File: config.mk
export PLATFORM = ihp-sg13g2
export DESIGN_NAME = line_buffer_writer_flat
export DESIGN_NICKNAME = d
export VERILOG_FILES = /design/src/rtl/line_buffer_writer_pkg.sv /design/src/rtl/line_buffer_writer_if.sv /design/src/rtl/line_buffer_writer.sv /design/src/flat_wrapper.sv
export SDC_FILE = /design/constraint.sdc
export NUM_CORES = 1
export LEC_CHECK = 0
export BUFFER_PORTS_ARGS = -buffer_cell sg13g2_buf_2
export CAP_MARGIN = 30
export CORE_ASPECT_RATIO = 1.75
export CORE_MARGIN = 22
export CORE_UTILIZATION = 46
export CTS_BUF_LIST = sg13g2_buf_16
export CTS_CLUSTER_DIAMETER = 150
export DETAILED_ROUTE_END_ITERATION = 10
export PLACE_DENSITY_LB_ADDON = 0.15
export RECOVER_POWER = 100
export SLEW_MARGIN = 20
export SYNTH_ARGS = -nofsm -noshare
export SYNTH_HDL_FRONTEND = slang
export SYNTH_SLANG_ARGS = --single-unit
File: constraint.sdc
create_clock -name Clock -period 2.1 [get_ports Clock]
set_clock_uncertainty 0.05 [all_clocks]
set_input_delay 0.21 -clock Clock [delete_from_list [all_inputs] [get_ports Clock]]
set_output_delay 0.21 -clock Clock [all_outputs]
set_load 0.05 [all_outputs]
File: src/rtl/line_buffer_writer_pkg.sv
// Shared display package: default geometry of the line buffers and the writer FSM encoding.
package line_buffer_writer_pkg;

    localparam int unsigned LINE_LEN_DEFAULT = 100;
    localparam int unsigned ADDR_W_DEFAULT   = 7;
    localparam int unsigned PIX_W_DEFAULT    = 24;

    // Fill state of the writer; StStall waits for the reader to free the pending target.
    typedef enum logic [1:0] {
        StFill1 = 2'd0,
        StFill2 = 2'd1,
        StStall = 2'd2
    } wr_state_e;

    // Buffer selected by a fill state (0 = buffer 1, 1 = buffer 2).
    function automatic logic fill_buf_of(wr_state_e s);
        return (s == StFill2);
    endfunction

endpackage

File: src/rtl/line_buffer_writer_if.sv
// Pixel stream, release handshake and both line-buffer write ports of the writer.
interface line_buffer_writer_if
    import line_buffer_writer_pkg::*;
#(
    parameter int unsigned ADDR_W = ADDR_W_DEFAULT,
    parameter int unsigned PIX_W  = PIX_W_DEFAULT
) ();

    logic [PIX_W-1:0]  PixelIn;
    logic              PixelValid;
    logic              PixelReady;
    logic              Flush;
    logic [ADDR_W-1:0] Addr1;
    logic              WE1;
    logic [PIX_W-1:0]  BufferIn1;
    logic [ADDR_W-1:0] Addr2;
    logic              WE2;
    logic [PIX_W-1:0]  BufferIn2;
    logic              Full1;
    logic              Full2;
    logic              Release1;
    logic              Release2;
    logic              ActiveBuf;

    // Writer side.
    modport master (
        input  PixelIn, PixelValid, Flush, Release1, Release2,
        output PixelReady, Addr1, WE1, BufferIn1, Addr2, WE2, BufferIn2,
        output Full1, Full2, ActiveBuf
    );

    // Pixel source / line-buffer reader side.
    modport slave (
        output PixelIn, PixelValid, Flush, Release1, Release2,
        input  PixelReady, Addr1, WE1, BufferIn1, Addr2, WE2, BufferIn2,
        input  Full1, Full2, ActiveBuf
    );

endinterface

File: src/rtl/line_buffer_writer.sv
// Ping-pong line buffer writer: fills buffer 1 and 2 alternately, stalls while both are full.
module line_buffer_writer
    import line_buffer_writer_pkg::*;
#(
    parameter int unsigned LINE_LEN = LINE_LEN_DEFAULT,
    parameter int unsigned ADDR_W   = ADDR_W_DEFAULT,
    parameter int unsigned PIX_W    = PIX_W_DEFAULT
) (
    input logic                  Clock,
    input logic                  Reset,
    line_buffer_writer_if.master bus
);

    localparam logic [ADDR_W-1:0] LastAddr = ADDR_W'(LINE_LEN - 1);

    wr_state_e         state_q, state_d;
    logic              target_q, target_d;
    logic [ADDR_W-1:0] count_q, count_d;
    logic              full1_q, full1_d;
    logic              full2_q, full2_d;
    logic              we1_q, we2_q;
    logic [ADDR_W-1:0] addr1_q, addr2_q;
    logic [PIX_W-1:0]  data1_q, data2_q;
    logic              filling, fill_buf, accept, last;

    // Next state, write count and full flags.
    always_comb begin
        state_d  = state_q;
        target_d = target_q;
        count_d  = count_q;
        full1_d  = full1_q;
        full2_d  = full2_q;
        filling  = (state_q != StStall);
        fill_buf = fill_buf_of(state_q);
        accept   = filling && bus.PixelValid && !bus.Flush;
        last     = accept && (count_q == LastAddr);

        // Releasing an empty buffer clears nothing, so a plain clear is enough.
        if (bus.Release1) full1_d = 1'b0;
        if (bus.Release2) full2_d = 1'b0;

        if (filling && bus.Flush) begin
            count_d = '0;
        end else if (accept) begin
            count_d = last ? '0 : count_q + 1'b1;
        end

        unique case (state_q)
            StFill1: begin
                if (last) begin
                    full1_d  = 1'b1;
                    target_d = 1'b1;
                    state_d  = (!full2_q || bus.Release2) ? StFill2 : StStall;
                end
            end
            StFill2: begin
                if (last) begin
                    full2_d  = 1'b1;
                    target_d = 1'b0;
                    state_d  = (!full1_q || bus.Release1) ? StFill1 : StStall;
                end
            end
            StStall: begin
                if (target_q && bus.Release2) state_d = StFill2;
                if (!target_q && bus.Release1) state_d = StFill1;
            end
            default: state_d = StFill1;
        endcase
    end

    // FSM, count and flag registers.
    always_ff @(posedge Clock or posedge Reset) begin
        if (Reset) begin
            state_q  <= StFill1;
            target_q <= 1'b0;
            count_q  <= '0;
            full1_q  <= 1'b0;
            full2_q  <= 1'b0;
        end else begin
            state_q  <= state_d;
            target_q <= target_d;
            count_q  <= count_d;
            full1_q  <= full1_d;
            full2_q  <= full2_d;
        end
    end

    // Registered write ports; address and data hold their last written value between writes.
    always_ff @(posedge Clock or posedge Reset) begin
        if (Reset) begin
            we1_q   <= 1'b0;
            we2_q   <= 1'b0;
            addr1_q <= '0;
            addr2_q <= '0;
            data1_q <= '0;
            data2_q <= '0;
        end else begin
            we1_q <= accept && !fill_buf;
            we2_q <= accept && fill_buf;
            if (accept && !fill_buf) begin
                addr1_q <= count_q;
                data1_q <= bus.PixelIn;
            end
            if (accept && fill_buf) begin
                addr2_q <= count_q;
                data2_q <= bus.PixelIn;
            end
        end
    end

    // Outputs; target tracks the fill buffer and holds the pending buffer while stalled.
    always_comb begin
        bus.PixelReady = (state_q != StStall);
        bus.ActiveBuf  = target_q;
        bus.WE1        = we1_q;
        bus.Addr1      = addr1_q;
        bus.BufferIn1  = data1_q;
        bus.WE2        = we2_q;
        bus.Addr2      = addr2_q;
        bus.BufferIn2  = data2_q;
        bus.Full1      = full1_q;
        bus.Full2      = full2_q;
    end

endmodule

File: src/flat_wrapper.sv
// flat-port wrapper written by rule: the top's interface ports become plain ports
module line_buffer_writer_flat import line_buffer_writer_pkg::*;
#(
    parameter int unsigned LINE_LEN = LINE_LEN_DEFAULT,
    parameter int unsigned ADDR_W   = ADDR_W_DEFAULT,
    parameter int unsigned PIX_W    = PIX_W_DEFAULT
)
  (Clock, Reset, bus_PixelIn, bus_PixelValid, bus_Flush, bus_Release1, bus_Release2, bus_PixelReady, bus_Addr1, bus_WE1, bus_BufferIn1, bus_Addr2, bus_WE2, bus_BufferIn2, bus_Full1, bus_Full2, bus_ActiveBuf);
  line_buffer_writer_if #(.ADDR_W(ADDR_W), .PIX_W(PIX_W)) bus_i ();
  input logic Clock;
  input logic Reset;
  input wire logic [$bits(bus_i.PixelIn)-1:0] bus_PixelIn;
  input wire logic [$bits(bus_i.PixelValid)-1:0] bus_PixelValid;
  input wire logic [$bits(bus_i.Flush)-1:0] bus_Flush;
  input wire logic [$bits(bus_i.Release1)-1:0] bus_Release1;
  input wire logic [$bits(bus_i.Release2)-1:0] bus_Release2;
  output wire logic [$bits(bus_i.PixelReady)-1:0] bus_PixelReady;
  output wire logic [$bits(bus_i.Addr1)-1:0] bus_Addr1;
  output wire logic [$bits(bus_i.WE1)-1:0] bus_WE1;
  output wire logic [$bits(bus_i.BufferIn1)-1:0] bus_BufferIn1;
  output wire logic [$bits(bus_i.Addr2)-1:0] bus_Addr2;
  output wire logic [$bits(bus_i.WE2)-1:0] bus_WE2;
  output wire logic [$bits(bus_i.BufferIn2)-1:0] bus_BufferIn2;
  output wire logic [$bits(bus_i.Full1)-1:0] bus_Full1;
  output wire logic [$bits(bus_i.Full2)-1:0] bus_Full2;
  output wire logic [$bits(bus_i.ActiveBuf)-1:0] bus_ActiveBuf;
  assign bus_i.PixelIn = bus_PixelIn;
  assign bus_i.PixelValid = bus_PixelValid;
  assign bus_i.Flush = bus_Flush;
  assign bus_i.Release1 = bus_Release1;
  assign bus_i.Release2 = bus_Release2;
  assign bus_PixelReady = bus_i.PixelReady;
  assign bus_Addr1 = bus_i.Addr1;
  assign bus_WE1 = bus_i.WE1;
  assign bus_BufferIn1 = bus_i.BufferIn1;
  assign bus_Addr2 = bus_i.Addr2;
  assign bus_WE2 = bus_i.WE2;
  assign bus_BufferIn2 = bus_i.BufferIn2;
  assign bus_Full1 = bus_i.Full1;
  assign bus_Full2 = bus_i.Full2;
  assign bus_ActiveBuf = bus_i.ActiveBuf;
  line_buffer_writer #(.LINE_LEN(LINE_LEN), .ADDR_W(ADDR_W), .PIX_W(PIX_W)) u_core (.Clock(Clock), .Reset(Reset), .bus(bus_i));
endmodule
==> flow_summary.ini, run 1 <==
[timing]
finalMaxSlewViolations = 0
tightest_slew_ns = 0.3513
worst_slack_ns = 0.5752
setup_viol = 0
fin_hold_ws_ns = 0.1441
rsz0062_at_grt = false
max-slew-margin-rel_pct = 85.99
fin_crit_ns = 1.525
hold_viol_final = 0
fmax_mhz = 655.8
setup_tns_ns = 0
drv_fanout = 1
fin_crit_sh_pct = 72.61

[clock_tree]
cts-root-buf = buf_16
clk_latency_ns = 0.22
tritoncts = built
cts_inserted_buffers = 17
path_clk_slew_ns = 0.02
h-tree-depth = 4
hold_buffers = 0
postCtsSetupBuffers = 0
cts.sinks = 76
cts_buffer_depth = 2
ctsResizeCount = 0

[final_layout]
final_nets = 383
area_growth_pct = 25.49
final_area_mm2 = 0.007263
fill_cells = 653
drive_gt1_share_pct = 14.37
post-route-util_pct = 58.32
diodes = 0
layoutNonFillerInstCount = 355

[drt]
ant_nets = 0
drt_wl_total_mm = 11.32
wire_per_inst_um = 31.88
drtIter0Drc = 59
drc = 0
dr.pass1.iters = 4
vias_per_cell = 5.845
dr_total_vias = 2075

[global_routing]
busiest_layer = Metal2
use_metal4_pct = 0
antenna_found_initial = 0
use_metal2_pct = 17.92
grt_max_degree = 17
gr-usage-all-layers_pct = 6.592
grt_use_metal3_pct = 9.414
grt_overflow = 0
grt_pass1_vias = 2265
grt_pass1_wl_mm = 16.85

[power_and_ir_drop]
combPwrFrac_pct = 7.1
clkPwrFrac_pct = 40.9
switching_power_uw = 674.8
pwr-share-seq_pct = 52.0
finalPower_mw = 3.976
power.internal_mw = 3.301
powerDensity_mw_per_mm2 = 547.5
ir_worst_vdd_mv = 3.449
p_leak_nw = 376.8
swShare_pct = 16.97

[floorplanning]
die_area_mm2 = 0.02478
rows = 39
start_util_pct = 46.47
nWellTaps = 0
ioPinCount = 98
die_x_um = 128.8
core-area_mm2 = 0.01245
die_h_um = 192.4

[status]
status = finished with violations
failed_checks = max-fanout violations

[synth]
ys_ff_latch = 76
ys_types = 26
syn_inst = 221
ys_warn_count = 1
netlist_area_mm2 = 0.005788
ys_seq_area_share_pct = 64.33
synth_fp_nets = 251
avgSynthCellArea_um2 = 26.19

[hold_path]
hp-class = input pin to flop
hold-path-cell-count = 2

[setup_path]
crit_fanout = 8
cp.arrival_ns = 1.57
end_kind = flop
path_class = flop to flop
required_ns = 2.15
r2r_cells = 6
critPathLaunchType = flop

[placement]
io_buffers = 97
dp.final_hpwl_mm = 9.094
dpl.cell_count = 334
place_congestion = 0.5011
post_dp_cell_area_mm2 = 0.006612
dp_slack_ns = 0.6144

[job]
maxCapViolCount = 0
final cells by class:
| type | count | area (um^2) | area share, % |
|---|---|---|---|
| clock buffers | 17 | 771.1 | 10.62 |
| clock inverters | 4 | 21.77 | 0.2998 |
| inverters | 10 | 54.43 | 0.7494 |
| multi-input cells | 123 | 1733 | 23.86 |
| flip-flops and latches | 76 | 3723 | 51.26 |
| repair buffers | 125 | 959.8 | 13.22 |
synth_stat cells (all sizes together):
cell,count,area share [%]
a21o,2,0.44
a21oi,4,0.63
a22oi,2,0.37
and2,1,0.19
and3,1,0.22
and4,3,0.75
buf,12,4.7
dfrbpq,76,64
inv,10,0.94
mux2,65,20
nand2,7,0.94
nand2b,5,0.88
nand3,4,0.63
nand4,3,0.56
nor2,7,0.94
nor2b,2,0.31
nor3,1,0.16
nor4,1,0.19
o21ai,15,2.4
logic make-up (layout without fill, tap and decap cells):
group                  count (synthesis)  count (layout)  synth area share [%]
and+or+nand+nor                       35              35                 5.768
muxes                                 65              65                 20.47
buffers and inverters                 22             156                 5.643
AOI/OAI and AO/OA                     23              23                 3.792
DFF                                   76              76                 64.33
power groups by stage:
stage               Clock, mW  Sequential [mW]  Combinational, mW
finish                   1.63             2.07              0.282
CTS                      1.65             2.07              0.305
detailed placement          0             2.09              0.304
floorplan                   0             2.20             0.0903
global route             1.69             2.08              0.301
global placement            0             2.09              0.300
placed cells by master (no fill, tap or decap), types with 2 or more instances in the layout:
cell type and n:
nand2b_1 4, mux2_1 62, a21o_1 2, a21oi_1 4
nand3_1 4, buf_1 96, inv_1 14, a22oi_1 2
dfrbpq_1 76, buf_16 17, nand4_1 3, nand2_1 7
and4_1 3, nor2b_1 2, mux2_2 3, nor2_1 6
o21ai_1 15, buf_2 29
flip-flops by register name, indices dropped and copies added, names as in the netlist:
name / flops
u_core.state_q: 2
u_core.bus.WE1: 1
u_core.bus.WE2: 1
u_core.bus.Addr2: 7
u_core.bus.BufferIn1: 24
u_core.bus.ActiveBuf: 1
u_core.bus.Full1: 1
u_core.bus.Full2: 1
u_core.bus.BufferIn2: 24
u_core.count_q: 7
u_core.bus.Addr1: 7
metal layers:
layer	wire [um]	vias to the layer above	share of wire [%]
Metal5	0	-	0
Metal1	-	1109	-
Metal3	4538	14	40
Metal4	66	0	0.58
Metal2	6711	952	59
worst max-delay path, cell delays in order, from the launching register on:
cell      delay, ns
dfrbpq_1       0.21
nor2b_1        0.21
nor2_1         0.07
o21ai_1        0.15
buf_1          0.27
buf_1          0.24
mux2_1         0.21
final timing paths:
check	slack, ns	from	end
min	0.14	bus_PixelIn[14]	u_core.bus.BufferIn2[14]
max reg2reg	0.58	u_core.state_q[1]	u_core.bus.Addr1[3]
min reg2reg	0.26	u_core.bus.BufferIn1[12]	u_core.bus.BufferIn1[12]
max in group asynchronous	1.15	Reset	u_core.bus.Addr1[6]
min in group asynchronous	0.32	Reset	u_core.bus.BufferIn2[17]
max	0.58	u_core.state_q[1]	u_core.bus.Addr1[3]
(Power assumes the default switching activity.)
==> run 2, diff against run 1 <==
==> constraint.sdc (replaced) <==
create_clock -name Clock -period 1.5 [get_ports Clock]
set_clock_uncertainty 0.05 [all_clocks]
set_input_delay 0.15 -clock Clock [delete_from_list [all_inputs] [get_ports Clock]]
set_output_delay 0.15 -clock Clock [all_outputs]
set_load 0.05 [all_outputs]
==> run 2 against run 1 <==
The flow still finishes with violations (max-fanout violations). Highest routed layer is now Metal5. Hold slack worse by 0.055 ns. Clock power up 39%. Routed wire length down 2.6%. Global-route usage down 0.27 points.
==> flow_summary.ini, run 2 (same netlist as run 1, synthesis figures left out) <==
[clock_tree]
cts_buffer_depth = 2
path_clk_slew_ns = 0.02
cts-root-buf = buf_16
tritoncts = built
clk_latency_ns = 0.21
hold_buffers = 0
h-tree-depth = 4
cts_inserted_buffers = 17
cts.sinks = 76
ctsResizeCount = 0
postCtsSetupBuffers = 0

[setup_path]
cp.arrival_ns = 1.37
r2r_slack_ns = 0.17
r2r_start = u_core.state_q[0]
end_kind = flop
r2r_cells = 6
r2r-end = u_core.bus.BufferIn1[13]
critPathLaunchType = flop
required_ns = 1.54
crit_fanout = 8
path_class = flop to flop
cp-startpoint = u_core.state_q[0]

[global_routing]
grt_pass1_wl_mm = 16.01
grt_pass1_vias = 2150
antenna_found_initial = 0
grt_max_degree = 17
grt_overflow = 0
gr-usage-all-layers_pct = 6.320

[floorplanning]
nWellTaps = 0
die_x_um = 128.8
die_area_mm2 = 0.02478
ioPinCount = 98
rows = 39
die_h_um = 192.4
start_util_pct = 46.47
core-area_mm2 = 0.01245

[drt]
dr.pass1.iters = 4
dr_total_vias = 2135
dr_wl_metal3_mm = 4.187
vias_per_cell = 5.947
wl_metal2_mm = 6.609
drt_wl_total_mm = 11.02
ant_nets = 0
wire_per_inst_um = 30.69
drtIter0Drc = 83
drc = 0
wl_metal4_um = 210

[timing]
rsz0062_at_grt = false
fin_crit_sh_pct = 88.55
fmax_mhz = 752.9
finalMaxSlewViolations = 0
hold_viol_final = 0
setup_viol = 0
drv_fanout = 1
setup_tns_ns = 0
fin_crit_ns = 1.328
max-slew-margin-rel_pct = 79.80
tightest_slew_ns = 0.5065

[job]
maxCapViolCount = 0

[final_layout]
layoutNonFillerInstCount = 359
area_growth_pct = 26.39
final_nets = 387
drive_gt1_share_pct = 14.76
mostFrequentLayoutCell = buf_1
diodes = 0
final_cell_mix = buf_1, dfrbpq_1, mux2_1

[status]
failed_checks = max-fanout violations
status = finished with violations

[hold_path]
hp-start = bus_PixelIn[22]
hold-path-cell-count = 2
hold_path_end = u_core.bus.BufferIn1[22]
hp-class = input pin to flop

[placement]
dpl.cell_count = 338
place_congestion = 0.5101
io_buffers = 97
dp.final_hpwl_mm = 9.055

[power_and_ir_drop]
finalPower_mw = 5.569
p_leak_nw = 375.2
powerDensity_mw_per_mm2 = 761.3
ir_worst_vdd_mv = 5.154
run 2: cell types whose count changed in the layout (fill, tap and decap cells not counted):
cell   delta
buf_4     +1
buf_1     +2
buf_8     +1
run 2: layout make-up:
type	instances	area (um^2)
inverter	10	54.43
clock buffer	17	771.1
multi-input combinational	123	1733
fill	644	5138
sequential	76	3723
clock inverter	4	21.77
timing repair buffer	129	1012
run 2: worst max-delay path by stage:
stage	endpoint	cells past startpoint	slack, ns
6_report	u_core.bus.BufferIn1[13]	6	0.17
2_1_floorplan	u_core.bus.ActiveBuf	1	0.43
3_5_place_dp	u_core.bus.BufferIn1[8]	6	0.22
5_1_grt	u_core.bus.BufferIn1[13]	6	0.05
4_1_cts	u_core.bus.BufferIn1[4]	6	0.20
3_3_place_gp	u_core.bus.BufferIn1[18]	4	0.23
run 2: critical path, stage by stage, from the launching register on:
cell and delay [ns]:
dfrbpq_1 0.17, buf_1 0.13, nor2b_1 0.10, nor2_1 0.05, o21ai_1 0.20, buf_1 0.30
mux2_1 0.21
run 2: metrics by stage:
step                      hold WS [ns]  worst slack, ns  util [%]  instance area, um^2
final                          0.08868           0.1717     58.74                 7316
after global routing           0.07162          0.05189     58.74                 7316
after CTS                      0.07026           0.2019     59.85                 7454
after detailed placement        0.2587           0.2186     53.48                 6661
after global placement          0.2579           0.2298     53.48                 6661
after floorplan                 0.2312           0.4314         -                 5790
run 2: routing by layer:
layer,global-route usage [%],vias to the layer above,share of wire (%)
Metal1,-,1116,-
Metal2,18.32,971,60
Metal3,8.145,45,38
Metal4,0,3,1.9
Metal5,0,-,0.11
run 2: report_power, final:
| group | switching (mW) | internal (mW) |
|---|---|---|
| clock network | 0.634 | 1.64 |
| registers | 0.0333 | 2.86 |
| logic | 0.275 | 0.126 |
